`config.mk`:
```
export PLATFORM = asap7
export DESIGN_NAME = timer_multi
export DESIGN_NICKNAME = d
export VERILOG_FILES = /design/src/rtl/timer_pkg.sv /design/src/rtl/timer_channel.sv /design/src/rtl/timer_multi.sv
export SDC_FILE = /design/constraint.sdc
export NUM_CORES = 1
export LEC_CHECK = 0
export BUFFER_PORTS_ARGS = -buffer_cell BUFx2_ASAP7_75t_R
export CAP_MARGIN = 25
export CORE_UTILIZATION = 47
export CORNER = BC
export CTS_BUF_LIST = BUFx16f_ASAP7_75t_R
export CTS_CLUSTER_SIZE = 12
export DETAILED_ROUTE_END_ITERATION = 16
export MAX_ROUTING_LAYER = M5
export PLACE_DENSITY = 0.65
export SLEW_MARGIN = 20
export SYNTH_ARGS = -nofsm -noshare
export SYNTH_HDL_FRONTEND = slang
export SYNTH_SLANG_ARGS = --single-unit
```
`constraint.sdc`:
```
# times in ps, capacitances in fF
create_clock -name i_clk -period 356 [get_ports i_clk]
set_clock_uncertainty 20 [all_clocks]
set_input_delay 35.6 -clock i_clk [delete_from_list [all_inputs] [get_ports i_clk]]
set_output_delay 35.6 -clock i_clk [all_outputs]
set_load 10 [all_outputs]
```
`src/rtl/timer_pkg.sv`:
```
`default_nettype none
// ============================================================================
// Module   : timer_pkg
// Brief    : Register map and CTRL/STATUS bit positions for timer_multi.
// Revision : 1.0 - initial release
// ============================================================================
package timer_pkg;

    localparam logic [2:0] REG_CTRL   = 3'd0;
    localparam logic [2:0] REG_STATUS = 3'd1;
    localparam logic [2:0] REG_RELOAD = 3'd2;
    localparam logic [2:0] REG_COUNT  = 3'd3;
    localparam logic [2:0] REG_CMP    = 3'd4;

    localparam int CTRL_RUN       = 0;
    localparam int CTRL_INTEN     = 1;
    localparam int CTRL_ONESHOT   = 2;
    localparam int CTRL_PRESC_LSB = 8;

    localparam int STATUS_PENDING = 0;

endpackage
`default_nettype wire

```
`src/rtl/timer_channel.sv`:
```
`default_nettype none
// ============================================================================
// Module   : timer_channel
// Brief    : One timer channel: prescaler, counter, RELOAD/CMP, CTRL, pending.
//            CMP register and PWM output exist only with TIMER_MULTI_PWM_EN.
// Revision : 1.0 - initial release
// ============================================================================
module timer_channel
    import timer_pkg::*;
#(
    parameter int WIDTH   = 16,
    parameter int PRESC_W = 8
) (
    input  logic        i_clk,
    input  logic        i_rst,
    input  logic        i_we_ctrl,
    input  logic        i_we_status,
    input  logic        i_we_reload,
    input  logic        i_we_count,
    input  logic        i_we_cmp,
    input  logic [15:0] i_wdata,
    output logic [15:0] o_ctrl_rd,
    output logic [15:0] o_reload_rd,
    output logic [15:0] o_count_rd,
    output logic [15:0] o_cmp_rd,
    output logic        o_pending,
    output logic        o_int,
    output logic        o_pwm
);

    localparam int PW = (PRESC_W > 0) ? PRESC_W : 1;

    logic             r_run;
    logic             r_int_en;
    logic             r_oneshot;
    logic             r_pending;
    logic [PW-1:0]    r_presc;
    logic [PW-1:0]    r_presc_cnt;
    logic [WIDTH-1:0] r_count;
    logic [WIDTH-1:0] r_reload;

    logic [PW-1:0]    w_presc_wr;
    logic             w_tick;
    logic             w_ovf;
    logic             w_unused;

    generate
        if (PRESC_W > 0) begin : g_presc_field
            assign w_presc_wr = i_wdata[CTRL_PRESC_LSB +: PW];
        end else begin : g_no_presc_field
            assign w_presc_wr = '0;
        end
    endgenerate

    assign w_tick   = r_run && (r_presc_cnt == r_presc);
    // A COUNT write on the same edge suppresses the overflow entirely.
    assign w_ovf    = w_tick && (&r_count) && !i_we_count;
    assign w_unused = &{1'b0, i_wdata, i_we_cmp};

    always_ff @(posedge i_clk) begin
        if (i_rst) begin
            r_run       <= 1'b0;
            r_int_en    <= 1'b0;
            r_oneshot   <= 1'b0;
            r_presc     <= '0;
            r_presc_cnt <= '0;
            r_count     <= '0;
            r_reload    <= '0;
            r_pending   <= 1'b0;
        end else begin
            if (i_we_ctrl) begin
                r_run     <= i_wdata[CTRL_RUN];
                r_int_en  <= i_wdata[CTRL_INTEN];
                r_oneshot <= i_wdata[CTRL_ONESHOT];
                r_presc   <= w_presc_wr;
            end else if (w_ovf && r_oneshot) begin
                r_run <= 1'b0;
            end

            if (i_we_ctrl || i_we_count || !r_run || w_tick) begin
                r_presc_cnt <= '0;
            end else begin
                r_presc_cnt <= r_presc_cnt + PW'(1);
            end

            if (i_we_count) begin
                r_count <= i_wdata[WIDTH-1:0];
            end else if (w_ovf) begin
                r_count <= r_reload;
            end else if (w_tick) begin
                r_count <= r_count + WIDTH'(1);
            end

            if (i_we_reload) begin
                r_reload <= i_wdata[WIDTH-1:0];
            end

            // Set beats a simultaneous W1C so no overflow is lost.
            if (w_ovf) begin
                r_pending <= 1'b1;
            end else if (i_we_status && i_wdata[STATUS_PENDING]) begin
                r_pending <= 1'b0;
            end
        end
    end

    always_comb begin
        o_ctrl_rd                         = '0;
        o_ctrl_rd[CTRL_RUN]               = r_run;
        o_ctrl_rd[CTRL_INTEN]             = r_int_en;
        o_ctrl_rd[CTRL_ONESHOT]           = r_oneshot;
        o_ctrl_rd[CTRL_PRESC_LSB +: PW]   = r_presc;
        o_reload_rd                       = '0;
        o_reload_rd[WIDTH-1:0]            = r_reload;
        o_count_rd                        = '0;
        o_count_rd[WIDTH-1:0]             = r_count;
    end

    assign o_pending = r_pending;
    assign o_int     = r_pending && r_int_en;

`ifdef TIMER_MULTI_PWM_EN
    logic [WIDTH-1:0] r_cmp;
    logic             r_pwm;

    always_ff @(posedge i_clk) begin
        if (i_rst) begin
            r_cmp <= '0;
            r_pwm <= 1'b0;
        end else begin
            if (i_we_cmp) begin
                r_cmp <= i_wdata[WIDTH-1:0];
            end
            r_pwm <= r_run && (r_count >= r_cmp);
        end
    end

    always_comb begin
        o_cmp_rd            = '0;
        o_cmp_rd[WIDTH-1:0] = r_cmp;
    end
    assign o_pwm = r_pwm;
`else
    assign o_cmp_rd = '0;
    assign o_pwm    = 1'b0;
`endif

endmodule
`default_nettype wire

```
`src/rtl/timer_multi.sv`:
```
`default_nettype none
// ============================================================================
// Module   : timer_multi
// Brief    : N_CH-channel memory-mapped timer with per-channel interrupts.
//            Optional CMP/PWM per channel via macro TIMER_MULTI_PWM_EN.
// Revision : 1.0 - initial release
// ============================================================================
module timer_multi
    import timer_pkg::*;
#(
    parameter int N_CH    = 4,
    parameter int WIDTH   = 16,
    parameter int PRESC_W = 8,
    parameter int ADDR_W  = 3 + $clog2(N_CH)
) (
    input  logic              i_clk,
    input  logic              i_rst,
    input  logic              i_sel,
    input  logic              i_we,
    input  logic              i_re,
    input  logic [ADDR_W-1:0] i_addr,
    input  logic [15:0]       i_wdata,
    output logic [15:0]       o_rdata,
    output logic              o_rdy,
    output logic [N_CH-1:0]   o_int_vec,
    output logic              o_int_req,
    output logic [N_CH-1:0]   o_pwm
);

    localparam int CH_W = (ADDR_W > 3) ? ADDR_W - 3 : 1;

    logic [CH_W-1:0] w_ch;
    logic [2:0]      w_off;
    logic [15:0]     w_rdata;

    logic [15:0]     w_ctrl_rd   [N_CH];
    logic [15:0]     w_reload_rd [N_CH];
    logic [15:0]     w_count_rd  [N_CH];
    logic [15:0]     w_cmp_rd    [N_CH];
    logic [N_CH-1:0] w_pending;
    logic [N_CH-1:0] w_int;
    logic [N_CH-1:0] w_pwm;

    assign w_off = i_addr[2:0];

    generate
        if (ADDR_W > 3) begin : g_ch_field
            assign w_ch = i_addr[ADDR_W-1:3];
        end else begin : g_single_ch
            assign w_ch = '0;
        end
    endgenerate

    // Channel indices at or above N_CH match no instance, so they decode to nothing.
    generate
        for (genvar c = 0; c < N_CH; c++) begin : g_ch
            logic w_wr;
            assign w_wr = i_sel && i_we && (w_ch == CH_W'(c));

            timer_channel #(
                .WIDTH   (WIDTH),
                .PRESC_W (PRESC_W)
            ) u_channel (
                .i_clk       (i_clk),
                .i_rst       (i_rst),
                .i_we_ctrl   (w_wr && (w_off == REG_CTRL)),
                .i_we_status (w_wr && (w_off == REG_STATUS)),
                .i_we_reload (w_wr && (w_off == REG_RELOAD)),
                .i_we_count  (w_wr && (w_off == REG_COUNT)),
                .i_we_cmp    (w_wr && (w_off == REG_CMP)),
                .i_wdata     (i_wdata),
                .o_ctrl_rd   (w_ctrl_rd[c]),
                .o_reload_rd (w_reload_rd[c]),
                .o_count_rd  (w_count_rd[c]),
                .o_cmp_rd    (w_cmp_rd[c]),
                .o_pending   (w_pending[c]),
                .o_int       (w_int[c]),
                .o_pwm       (w_pwm[c])
            );
        end
    endgenerate

    always_comb begin
        w_rdata = '0;
        if (i_sel && i_re) begin
            for (int c = 0; c < N_CH; c++) begin
                if (w_ch == CH_W'(c)) begin
                    case (w_off)
                        REG_CTRL:   w_rdata = w_ctrl_rd[c];
                        REG_STATUS: w_rdata[STATUS_PENDING] = w_pending[c];
                        REG_RELOAD: w_rdata = w_reload_rd[c];
                        REG_COUNT:  w_rdata = w_count_rd[c];
                        REG_CMP:    w_rdata = w_cmp_rd[c];
                        default:    w_rdata = '0;
                    endcase
                end
            end
        end
    end

    assign o_rdata   = w_rdata;
    assign o_rdy     = i_sel;
    assign o_int_vec = w_int;
    assign o_int_req = |w_int;
    assign o_pwm     = w_pwm;

endmodule
`default_nettype wire

```
# Word level (Yosys, flattened, before mapping)
# Index checks and enable logic that the tools add are counted.
totals:
  ff_bits: 208
  inputBits: 26
  out_inout_bits: 26
  wordCells: 180
op_classes:
  n_addsub: 8
  eq_ne: 10
  n_mux: 41
  reduce_logical: 89
op_table:
  columns: ["op", "n"]
  rows:
  - ["2-to-1 mux 16 bit", 17]
  - ["one-hot mux 15 bit (4 select lines)", 3]
  - ["adder 16 x 1 -> 16 bit (second input constant)", 4]
  - ["AND reduction 16 bit", 4]
  - ["logical AND 1 bit", 46]
  - ["one-hot mux 15 bit (3 select lines)", 1]
  - ["adder 8 x 1 -> 8 bit (second input constant)", 4]
  - ["equality test 8 bit", 4]
  - ["2-to-1 mux 1 bit", 16]
  - ["one-hot mux 1 bit (4 select lines)", 4]
  - ["nonzero test 2 bit", 8]
  - ["logical OR 1 bit", 12]
  - ["nonzero test 3 bit", 4]
  - ["logical NOT 1 bit", 8]
  - ["OR reduction 2 bit", 4]
  - ["equality test 3 x 2 -> 1 bit (second input constant)", 2]
  - ["equality test 2 bit (second input constant)", 2]
  - ["OR reduction 4 bit", 1]
  - ["equality test 3 x 1 -> 1 bit (second input constant)", 1]
  - ["logical NOT 3 bit", 1]
  - ["equality test 2 x 1 -> 1 bit (second input constant)", 1]
  - ["logical NOT 2 bit", 1]

# Depth between registers and ports, before layout
# Gate-level depths: netlist of the first run.
depth:
  depth_word: 10
  mapped_depth: 10
  ltp_nobuf: 6

# Modules after synthesis
# A second synthesis of the first run with hierarchy kept.
hier_totals:
  hier_cells: 1881
  hier_area_um2: 219.458
by_module_without_submodules:
  columns: ["module", "n_inst", "cells_each", "area_each_um2", "seq_area_each_um2"]
  rows:
  - ["timer_channel at g_ch[0].u_channel ...", 3, 370, 45.038, 15.163]
  - ["timer_channel at g_ch[3].u_channel", 1, 349, 42.399, 15.163]
  - ["timer_multi", 1, 422, 41.947, 0.000]

# Worst setup path after synthesis of the first run
# OpenSTA, ideal clock, no wires.
synth_timing:
  path_type: "reg-to-reg"
  start: "register g_ch[3].u_channel.r_count[1]"
  end: "register g_ch[3].u_channel.r_count[0]"
  setup_ps: 15.2
  t_arrival_ps: 238.3
  required_time_ps: 320.8
  path_slack_ps: 82.5
  stages_incl_launch_ff: 8
  path_buffers: 1
  synth_period_minus_slack_ps: 273.5
  path_cell_list: "DFFHQNx1 > OR5x2 > OR4x2 > OR4x2 > OR2x2 > BUFx6f > OA211x2 > OAI21x1"
synth_via:
  elab_chain_cells: 5
  word_cells_on_any_way: 6
  cone_classes: "mux (2); reduce/logical (4)"
synth_rtl:
  columns: ["element", "line_no", "text"]
  rows:
  - ["start, declared", "timer_channel.sv:39", "logic [WIDTH-1:0] r_count;"]
  - ["start signal, assigned", "timer_channel.sv:87", "r_count <= i_wdata[WIDTH-1:0];"]
  - ["start signal, assigned", "timer_channel.sv:89", "r_count <= r_reload;"]
  - ["start signal, assigned", "timer_channel.sv:91", "r_count <= r_count + WIDTH'(1);"]
  - ["AND reduction 16 bit (*)", "timer_channel.sv:57", "assign w_ovf = w_tick && (&r_count) && !i_we_count;"]
  - ["logical AND 1 bit (*) (2 in series)", "timer_channel.sv:57", null]
  - ["2-to-1 mux 16 bit", "timer_channel.sv:88", "end else if (w_ovf) begin"]
  - ["2-to-1 mux 16 bit", "timer_channel.sv:86", "if (i_we_count) begin"]
# Mark *: on every way between the ends. The rest lies on a longest branch, timed or not.
# A chain may end at the register's enable or synchronous reset.

# Final worst setup path of the first run
layout_timing:
  start: "input i_addr[4]"
  end: "output o_rdata[6]"
layout_via:
  elab_chain_cells: 9
  word_cells_on_any_way: 12
  cone_classes: "eq/ne (3); mux (8); reduce/logical (1)"
layout_rtl:
  columns: ["element", "line_no", "text"]
  rows:
  - ["start, declared", "timer_multi.sv:21", "input logic [ADDR_W-1:0] i_addr,"]
  - ["logical NOT 2 bit", "timer_multi.sv:87", "if (w_ch == CH_W'(c)) begin"]
  - ["2-to-1 mux 16 bit", "timer_multi.sv:87", null]
  - ["one-hot mux 15 bit (4 select lines)", "timer_multi.sv:88", "case (w_off)"]
  - ["2-to-1 mux 16 bit", "timer_multi.sv:87", null]
  - ["one-hot mux 15 bit (4 select lines)", "timer_multi.sv:88", null]
  - ["2-to-1 mux 16 bit", "timer_multi.sv:87", null]
  - ["one-hot mux 15 bit (4 select lines)", "timer_multi.sv:88", null]
  - ["2-to-1 mux 16 bit (*)", "timer_multi.sv:87", null]
  - ["2-to-1 mux 16 bit (*)", "timer_multi.sv:85", "if (i_sel && i_re) begin"]
  - ["end, declared", "timer_multi.sv:23", "output logic [15:0] o_rdata,"]
# Marks and branches as above.

==> results of run 1 <==
layout by cell type, fill, tap and decap left out, drive strengths merged, types with 4 or more instances in the layout:
| cell type | count |
|---|---|
| AND2 | 67 |
| AND3 | 39 |
| AND4 | 13 |
| AND5 | 7 |
| AO21 | 72 |
| AO22 | 10 |
| AO221 | 19 |
| AO32 | 24 |
| AOI21 | 29 |
| AOI22 | 18 |
| BUF | 126 |
| DFFHQN | 208 |
| INV | 62 |
| NAND2 | 159 |
| NOR2 | 64 |
| OA21 | 86 |
| OA211 | 149 |
| OA22 | 5 |
| OAI21 | 36 |
| OAI22 | 52 |
| OR2 | 32 |
| OR3 | 63 |
| OR4 | 17 |
| OR5 | 9 |
| TIELO | 4 |
| XNOR2 | 56 |
| XOR2 | 11 |
worst paths after layout:
| kind | endpoint | slack, ps | cells after the start |
|---|---|---|---|
| min | g_ch[3].u_channel.o_reload_rd[4] | 5 | 3 |
| min reg2reg | g_ch[0].u_channel.o_count_rd[13] | 28 | 1 |
| max reg2reg | g_ch[0].u_channel.o_count_rd[2] | 59 | 6 |
| max | o_rdata[6] | 44 | 7 |
sequential cells by signal (all words and copies together), names as in the netlist:
register                    cells
g_ch.u_channel.r_int_en         4
g_ch.u_channel.r_oneshot        4
g_ch.u_channel.r_run            4
g_ch.u_channel.o_reload_rd     64
g_ch.u_channel.r_presc         32
g_ch.u_channel.o_count_rd      64
g_ch.u_channel.o_pending        4
g_ch.u_channel.r_presc_cnt     32
per-stage QoR:
stage	cell area [sq um]	total power [mW]
CTS	197	1.98
finish	197	1.98
detailed placement	188	1.08
floorplan	188	1.05
global placement	188	1.08
global route	197	2.01
kinds of logic after synthesis:
| family | share of synthesized area [%] |
|---|---|
| compound gates | 32.2 |
| xor+xnor | 5.72 |
| buf+inv | 7.24 |
| flops | 32.3 |
| other cells | 0.0233 |
| simple gates | 22.6 |
tightest hold or removal path, stage by stage:
cell,delay [ps]
BUFx2_ASAP7_75t_R,11
BUFx2_ASAP7_75t_R,21
OA211x2_ASAP7_75t_R,24
per-layer routing:
layer / vias to the layer above / share of wire, % / global-route usage, %
M1: 5225 / - / -
M2: 8118 / 41 / 31.9
M3: 986 / 45 / 22.6
M4: 92 / 12 / 3.00
M5: 0 / 2.1 / 1.79
M6: 0 / 0 / -
M7: - / 0 / -
what timing repair did:
item                      CTS  global route
hold endpoints to repair   67             0
hold buffers               21             0
resized for setup           0             0
power breakdown:
group	total, mW	internal, mW	switching [mW]
clock	0.910	0.540	0.370
sequential	0.901	0.894	0.00673
combinational	0.166	0.0584	0.107
layout make-up:
cell class	count	area (sq um)
clock inverters	2	0.467
clock buffers	21	6.74
multi-input cells	1052	114
tie cells	4	0.175
well taps	146	4.26
inverters	61	2.68
fillers	2018	196
flip-flops and latches	208	60.7
repair buffers	105	8.31
==> metrics.txt, run 1 <==
# TYPE chip_impl_metric gauge
chip_impl_metric{name="final_core_util",unit="%"} 50.1
chip_impl_info{name="critical_path.endpoint_type",value="output port"} 1
chip_impl_info{name="cp-start-kind",value="input pin"} 1
chip_impl_info{name="result_of_the_run",value="completed"} 1
chip_impl_metric{name="drt-wirelength-per-cell",unit="um"} 3.13
chip_impl_metric{name="whs",unit="ps"} 4.69
chip_impl_metric{name="tightest_slew",unit="ps"} 184
chip_impl_metric{name="core_region_area",unit="sq um"} 393
chip_impl_metric{name="critical_path_buffer_and_inverter_count",unit=""} 3
chip_impl_metric{name="grt_max_degree",unit=""} 58
chip_impl_metric{name="fin_crit_sh",unit="%"} 87.7
chip_impl_info{name="synth.area.top_cells",value="DFFHQNx1_ASAP7_75t_R 32%, OA211x2_ASAP7_75t_R 9.2%, NAND2x1_ASAP7_75t_R 7.4%, BUFx2_ASAP7_75t_R 5.3%, XNOR2x2_ASAP7_75t_R 4.8%"} 1
chip_impl_metric{name="place.gp.congestion",unit=""} 0.683
chip_impl_metric{name="ys_warn_count",unit=""} 1
chip_impl_metric{name="cts-htree-levels",unit=""} 1
chip_impl_info{name="setup.worst_path.class",value="in -> out"} 1
chip_impl_metric{name="syn_to_final_growth",unit="%"} 4.78
chip_impl_metric{name="numPlacedInstances",unit=""} 1555
chip_impl_info{name="clk_root_buffer_cell",value="BUFx16f_ASAP7_75t_R"} 1
chip_impl_metric{name="syn_area",unit="sq um"} 188
chip_impl_metric{name="synth_async_sr_flop_share",unit="%"} 0
chip_impl_info{name="cell_chain_critical_path",value="BUFx2, INVx1, AND2x2, AO22x1, AO221x1, AND3x1, BUFx2"} 1
chip_impl_metric{name="num_clock_sinks",unit=""} 208
chip_impl_metric{name="postSynthRegisterBits",unit=""} 208
chip_impl_info{name="postSynth.topFlopCell",value="DFFHQNx1_ASAP7_75t_R"} 1
chip_impl_metric{name="drc_violation_total_after_the_first_tritonroute_iteration",unit=""} 527
chip_impl_metric{name="post_cts.repair.setup_buffers",unit=""} 0
chip_impl_metric{name="power.density_cell_area",unit="mW/mm^2"} 10000
chip_impl_info{name="crit-reg2reg-launch",value="g_ch[0].u_channel.o_count_rd[0]"} 1
chip_impl_metric{name="peakVddDrop",unit="V"} 0.00679
chip_impl_info{name="cp_top_family",value="buffers and inverters"} 1
chip_impl_metric{name="global_route_wire_length_before_repair",unit="mm"} 7.34
chip_impl_metric{name="vias",unit=""} 14421
chip_impl_metric{name="number_of_distinct_library_cell_variants_in_the_gate_level_netlist_after_synthesis",unit=""} 42
chip_impl_metric{name="timing.final.setup_violations",unit=""} 0
chip_impl_metric{name="post-place-ws",unit="ps"} 51.7
chip_impl_metric{name="clk-insertion-delay-late",unit="ps"} 57
chip_impl_metric{name="drt_wl_total",unit="mm"} 5.01
chip_impl_metric{name="num_io_pins",unit=""} 52
chip_impl_metric{name="synth_largest_type_area_fraction",unit="%"} 32.3
chip_impl_metric{name="post_drt_via_cell_ratio",unit=""} 9.02
chip_impl_metric{name="cp_slowest_stage_delay",unit="ps"} 61
chip_impl_metric{name="leakagePower",unit="nW"} 131
chip_impl_metric{name="critPathRequiredTime",unit="ps"} 300
chip_impl_metric{name="grt_overflow_total",unit=""} 0
chip_impl_metric{name="synth.yosys.seq_area_share",unit="%"} 32.3
chip_impl_metric{name="m3WireLength",unit="mm"} 2.25
chip_impl_info{name="min-delay-start",value="i_wdata[4]"} 1
chip_impl_metric{name="post-dp-hpwl",unit="mm"} 3.41
chip_impl_metric{name="vias_in_the_first_global_route",unit=""} 12145
chip_impl_metric{name="fmaxAchievable",unit="MHz"} 3200
chip_impl_metric{name="final_layout_size_suffix_gt1_share",unit="%"} 37.8
chip_impl_metric{name="fp.dieH",unit="um"} 22.0
chip_impl_metric{name="final-max-slew-violation-count",unit=""} 0
chip_impl_metric{name="die_area",unit="sq um"} 484
chip_impl_metric{name="cp.arrival",unit="ps"} 257
chip_impl_info{name="crit_start",value="i_addr[4]"} 1
chip_impl_metric{name="drtAntennaViolNets",unit=""} 0
chip_impl_info{name="synthDominantAreaCellType",value="DFFHQNx1_ASAP7_75t_R"} 1
chip_impl_metric{name="path_clk_slew",unit="ps"} 9
chip_impl_metric{name="postSynthAreaPerCell",unit="sq um"} 0.128
chip_impl_metric{name="antenna_cells_inserted",unit=""} 0
chip_impl_metric{name="timing.final.ws_setup",unit="ps"} 43.8
chip_impl_info{name="rsz0062_at_grt",value="false"} 1
chip_impl_metric{name="m2_length",unit="mm"} 2.07
chip_impl_metric{name="port_buffers",unit=""} 47
chip_impl_metric{name="synthesized_instance_count",unit=""} 1468
chip_impl_metric{name="wl_m4",unit="um"} 578
chip_impl_info{name="worst_hold_path_type",value="in -> reg"} 1
chip_impl_metric{name="setup_total_negative_slack",unit="ps"} 0
chip_impl_info{name="tritoncts_clock_tree",value="built"} 1
chip_impl_metric{name="dieWidth",unit="um"} 22.0
chip_impl_metric{name="critical_path.max_fanout",unit=""} 20
chip_impl_info{name="top_count_cell_post_synth",value="DFFHQNx1_ASAP7_75t_R"} 1
chip_impl_metric{name="clock_tree.buffer_depth",unit=""} 3
chip_impl_info{name="crit_path_max_delay_cell_type",value="INVx1_ASAP7_75t_R"} 1
chip_impl_metric{name="track_usage",unit="%"} 15.8
chip_impl_metric{name="placementRows",unit=""} 73
chip_impl_info{name="post_synth_most_frequent_cells",value="208 x DFFHQNx1_ASAP7_75t_R, 159 x NAND2x1_ASAP7_75t_R, 149 x OA211x2_ASAP7_75t_R, 137 x BUFx2_ASAP7_75t_R, 86 x OA21x2_ASAP7_75t_R"} 1
chip_impl_metric{name="initial_core_util",unit="%"} 47.8
chip_impl_metric{name="drc_markers",unit=""} 0
chip_impl_metric{name="dr.pass1.iters",unit=""} 4
chip_impl_metric{name="timing.final.hold_violations",unit=""} 0
chip_impl_metric{name="cts_made_buffers",unit=""} 21
chip_impl_metric{name="nets",unit=""} 1479
chip_impl_metric{name="post_layout_nonfiller_instances",unit=""} 1599
chip_impl_metric{name="min_period",unit="ps"} 312
chip_impl_info{name="path_common_cell",value="BUFx2_ASAP7_75t_R"} 1
chip_impl_metric{name="slew_headroom",unit="%"} 42.6
chip_impl_metric{name="max_cap_violations",unit=""} 0
Power figures use the tool's default switching activity.
==> run 2: changes to the inputs <==
--- a/config.mk
+++ b/config.mk
@@ -5,6 +5,7 @@
 export SDC_FILE = /design/constraint.sdc
 export NUM_CORES = 1
 export LEC_CHECK = 0
+export ABC_AREA = 1
 export BUFFER_PORTS_ARGS = -buffer_cell BUFx2_ASAP7_75t_R
 export CAP_MARGIN = 25
 export CORE_UTILIZATION = 47
==> metrics.txt, run 2 <==
# TYPE chip_impl_metric gauge
chip_impl_metric{name="cell_internal_power",unit="mW"} 1.46
chip_impl_metric{name="cts-htree-levels",unit=""} 1
chip_impl_metric{name="final-max-slew-violation-count",unit=""} 0
chip_impl_metric{name="port_buffers",unit=""} 47
chip_impl_metric{name="antenna_cells_inserted",unit=""} 0
chip_impl_metric{name="vias_in_the_first_global_route",unit=""} 13492
chip_impl_metric{name="combinational_share_of_power",unit="%"} 7.0
chip_impl_metric{name="number_of_distinct_library_cell_variants_in_the_gate_level_netlist_after_synthesis",unit=""} 38
chip_impl_metric{name="swShare",unit="%"} 24.2
chip_impl_metric{name="drc_markers",unit=""} 0
chip_impl_info{name="post_synth_most_frequent_cells",value="265 x NAND2x1_ASAP7_75t_R, 242 x INVx1_ASAP7_75t_R, 208 x DFFHQNx1_ASAP7_75t_R, 132 x NOR2x1_ASAP7_75t_R, 101 x AOI21x1_ASAP7_75t_R"} 1
chip_impl_info{name="layout_commonest_cell",value="NAND2x1_ASAP7_75t_R"} 1
chip_impl_info{name="result_of_the_run",value="completed"} 1
chip_impl_metric{name="core_region_area",unit="sq um"} 437
chip_impl_info{name="crit-reg2reg-capture",value="g_ch[0].u_channel.o_count_rd[13]"} 1
chip_impl_info{name="clk_root_buffer_cell",value="BUFx16f_ASAP7_75t_R"} 1
chip_impl_metric{name="setup_total_negative_slack",unit="ps"} 0
chip_impl_info{name="synth.area.top_cells",value="DFFHQNx1_ASAP7_75t_R 29%, NAND2x1_ASAP7_75t_R 11%, AOI21x1_ASAP7_75t_R 5.7%, NOR2x1_ASAP7_75t_R 5.6%, OA211x2_ASAP7_75t_R 5.3%"} 1
chip_impl_info{name="worst_hold_path_type",value="in -> reg"} 1
chip_impl_metric{name="post_layout_nonfiller_instances",unit=""} 1896
chip_impl_metric{name="syn_area",unit="sq um"} 208
chip_impl_metric{name="postSynthAreaPerCell",unit="sq um"} 0.121
chip_impl_metric{name="path_clk_slew",unit="ps"} 9
chip_impl_metric{name="regToRegSetupSlack",unit="ps"} 52
chip_impl_info{name="layout_common_cells",value="265 x NAND2x1_ASAP7_75t_R, 241 x INVx1_ASAP7_75t_R, 208 x DFFHQNx1_ASAP7_75t_R"} 1
chip_impl_metric{name="peakVddDrop",unit="V"} 0.00474
chip_impl_metric{name="drc_violation_total_after_the_first_tritonroute_iteration",unit=""} 377
chip_impl_metric{name="drtAntennaViolNets",unit=""} 0
chip_impl_metric{name="track_usage",unit="%"} 16.8
chip_impl_metric{name="wl_m4",unit="um"} 670
chip_impl_metric{name="max_cap_violations",unit=""} 0
chip_impl_metric{name="syn_to_final_growth",unit="%"} 6.00
chip_impl_info{name="min-delay-start",value="i_wdata[3]"} 1
chip_impl_metric{name="timing.final.setup_violations",unit=""} 0
chip_impl_metric{name="p_sw",unit="uW"} 467
chip_impl_metric{name="timing.final.hold_violations",unit=""} 0
chip_impl_metric{name="place.gp.congestion",unit=""} 0.740
chip_impl_metric{name="cp.arrival",unit="ps"} 265
chip_impl_info{name="tritoncts_clock_tree",value="built"} 1
chip_impl_metric{name="drt-wirelength-per-cell",unit="um"} 3.07
chip_impl_metric{name="placementRows",unit=""} 77
chip_impl_metric{name="leakagePower",unit="nW"} 149
chip_impl_metric{name="min_period",unit="ps"} 321
chip_impl_metric{name="fp.dieH",unit="um"} 23.0
chip_impl_metric{name="global_route_wire_length_before_repair",unit="mm"} 8.38
chip_impl_info{name="crit-reg2reg-launch",value="g_ch[0].u_channel.o_count_rd[1]"} 1
chip_impl_metric{name="synth_async_sr_flop_share",unit="%"} 0
chip_impl_metric{name="power.density_cell_area",unit="mW/mm^2"} 8750
chip_impl_info{name="postSynth.topFlopCell",value="DFFHQNx1_ASAP7_75t_R"} 1
chip_impl_metric{name="postSynthRegisterBits",unit=""} 208
chip_impl_metric{name="synthesized_instance_count",unit=""} 1714
chip_impl_metric{name="m2_length",unit="mm"} 2.15
chip_impl_metric{name="nets",unit=""} 1769
chip_impl_metric{name="num_io_pins",unit=""} 52
chip_impl_metric{name="tightest_slew",unit="ps"} 169
chip_impl_metric{name="dr.pass1.iters",unit=""} 4
chip_impl_metric{name="worst_r2r_path_depth",unit=""} 9
chip_impl_info{name="top_count_cell_post_synth",value="NAND2x1_ASAP7_75t_R"} 1
chip_impl_metric{name="final_layout_size_suffix_gt1_share",unit="%"} 25.1
chip_impl_metric{name="power.clock.fraction",unit="%"} 46.4
chip_impl_metric{name="grt_overflow_total",unit=""} 0
chip_impl_metric{name="fin_crit_sh",unit="%"} 90.1
chip_impl_metric{name="synth.yosys.seq_area_share",unit="%"} 29.2
chip_impl_info{name="critical_path.endpoint_type",value="output port"} 1
chip_impl_metric{name="critical_path.max_fanout",unit=""} 36
chip_impl_metric{name="num_clock_sinks",unit=""} 208
chip_impl_metric{name="critPathRequiredTime",unit="ps"} 300
chip_impl_metric{name="dieWidth",unit="um"} 23.0
chip_impl_metric{name="cts.repair.resized",unit=""} 0
chip_impl_metric{name="die_area",unit="sq um"} 530
chip_impl_metric{name="initial_core_util",unit="%"} 47.6
chip_impl_metric{name="fmaxAchievable",unit="MHz"} 3120
chip_impl_metric{name="slew_headroom",unit="%"} 47.2
chip_impl_metric{name="vias",unit=""} 15703
chip_impl_info{name="setup.worst_path.class",value="in -> out"} 1
chip_impl_metric{name="grt_max_degree",unit=""} 44
chip_impl_metric{name="numPlacedInstances",unit=""} 1846
chip_impl_metric{name="post-dp-hpwl",unit="mm"} 4.26
chip_impl_metric{name="seq_power_share",unit="%"} 46.6
chip_impl_metric{name="clock_tree.buffer_depth",unit=""} 3
chip_impl_metric{name="synth_largest_type_area_fraction",unit="%"} 29.2
chip_impl_metric{name="cts_made_buffers",unit=""} 21
chip_impl_metric{name="hold_critical_path_depth",unit=""} 4
chip_impl_info{name="synthDominantAreaCellType",value="DFFHQNx1_ASAP7_75t_R"} 1
chip_impl_metric{name="ys_warn_count",unit=""} 1
chip_impl_info{name="cp-start-kind",value="input pin"} 1
chip_impl_info{name="rsz0062_at_grt",value="false"} 1
chip_impl_info{name="timing.hold.worst_endpoint",value="g_ch[1].u_channel.o_count_rd[3]"} 1
chip_impl_metric{name="n_fill_cell",unit=""} 2300
chip_impl_metric{name="final_core_util",unit="%"} 50.5
chip_impl_metric{name="clk-insertion-delay-late",unit="ps"} 59
chip_impl_metric{name="post_drt_via_cell_ratio",unit=""} 8.28
chip_impl_metric{name="m3WireLength",unit="mm"} 2.91
chip_impl_metric{name="drt_wl_total",unit="mm"} 5.82
run 2: changes by cell type after synthesis, moves of 28 or more:
| cell | change |
|---|---|
| OA211x2_ASAP7_75t_R | -55 |
| OR2x2_ASAP7_75t_R | -31 |
| OAI22x1_ASAP7_75t_R | -48 |
| BUFx2_ASAP7_75t_R | -39 |
| OAI21x1_ASAP7_75t_R | +28 |
| AOI22x1_ASAP7_75t_R | +41 |
| OR3x1_ASAP7_75t_R | -56 |
| AOI21x1_ASAP7_75t_R | +72 |
| AND2x2_ASAP7_75t_R | -42 |
| NAND2x1_ASAP7_75t_R | +106 |
| XOR2x2_ASAP7_75t_R | +43 |
| INVx1_ASAP7_75t_R | +181 |
| NOR2x1_ASAP7_75t_R | +68 |
run 2: cell families after synthesis:
| logic type | after synthesis | synth area share, % |
|---|---|---|
| AND/OR/NAND/NOR | 550 | 25.7 |
| XOR/XNOR | 85 | 6.56 |
| flip-flops | 208 | 29.2 |
| buffers and inverters | 355 | 9.09 |
| other | 1 | 0.0210 |
| AO/OA/AOI/OAI | 515 | 29.5 |
run 2: power by group through the flow:
stage	Combinational, mW	Sequential (mW)	Clock, mW
global route	0.137	0.897	0.926
floorplan	0.0961	0.921	0
global placement	0.125	0.922	0
CTS	0.133	0.899	0.899
finish	0.135	0.898	0.896
detailed placement	0.125	0.922	0
run 2: per-layer routing:
layer	GRT usage [%]	up-vias	part of all wire, %
M1	-	5765	-
M2	31.3	8729	37
M3	27.1	1117	50
M4	2.34	92	12
M5	1.46	0	1.4
M6	-	0	0
M7	-	-	0
run 2: worst max-delay path by stage:
stage / to / start / slack [ps] / depth (start not counted)
finish: o_rdata[15] / i_addr[1] / 35 / 10
global route: o_rdata[15] / i_addr[1] / 31 / 10
CTS: o_rdata[0] / i_addr[1] / 46 / 10
detailed placement: o_rdata[0] / i_addr[1] / 46 / 10
global placement: o_rdata[14] / i_addr[1] / 49 / 10
floorplan: g_ch[3].u_channel.o_count_rd[4] / g_ch[3].u_channel.o_count_rd[1] / 100 / 11
run 2: area by class of cell:
class                           instances  area [sq um]  area share, %
Tap cell                              154          4.49           2.04
Clock inverter                          1         0.321          0.146
Tie cell                                4         0.175         0.0794
Clock buffer                           21          6.74           3.06
Multi-Input combinational cell       1150           128           58.2
Inverter                              251          11.2           5.07
Sequential cell                       208          60.7           27.5
Timing Repair Buffer                  107          8.50           3.86
run 2: what timing repair did:
action                                 4_1_cts  5_1_grt
hold buffers                                28        0
endpoints found under the hold margin       46        0
setup buffers                                0        0
run 2: per-stage QoR:
stage / hold slack, ps / area, sq um / setup slack, ps / power, mW
after floorplan: 19.2 / 208 / 99.7 / 1.02
after detailed placement: 22.6 / 211 / 45.8 / 1.05
after CTS: 0.285 / 220 / 45.7 / 1.93
final: 2.23 / 220 / 35.3 / 1.93
after global routing: 1.03 / 220 / 30.7 / 1.96
after global placement: 22.3 / 211 / 48.8 / 1.05
run 2: critical path, cell delays in order:
cell and delay (ps):
BUFx2_ASAP7_75t_R 28, INVx1_ASAP7_75t_R 28, NAND2x1_ASAP7_75t_R 19, INVx1_ASAP7_75t_R 10, BUFx6f_ASAP7_75t_R 25, AO32x1_ASAP7_75t_R 32, AO21x1_ASAP7_75t_R 18, AOI21x1_ASAP7_75t_R 10
AOI21x1_ASAP7_75t_R 9, BUFx2_ASAP7_75t_R 32
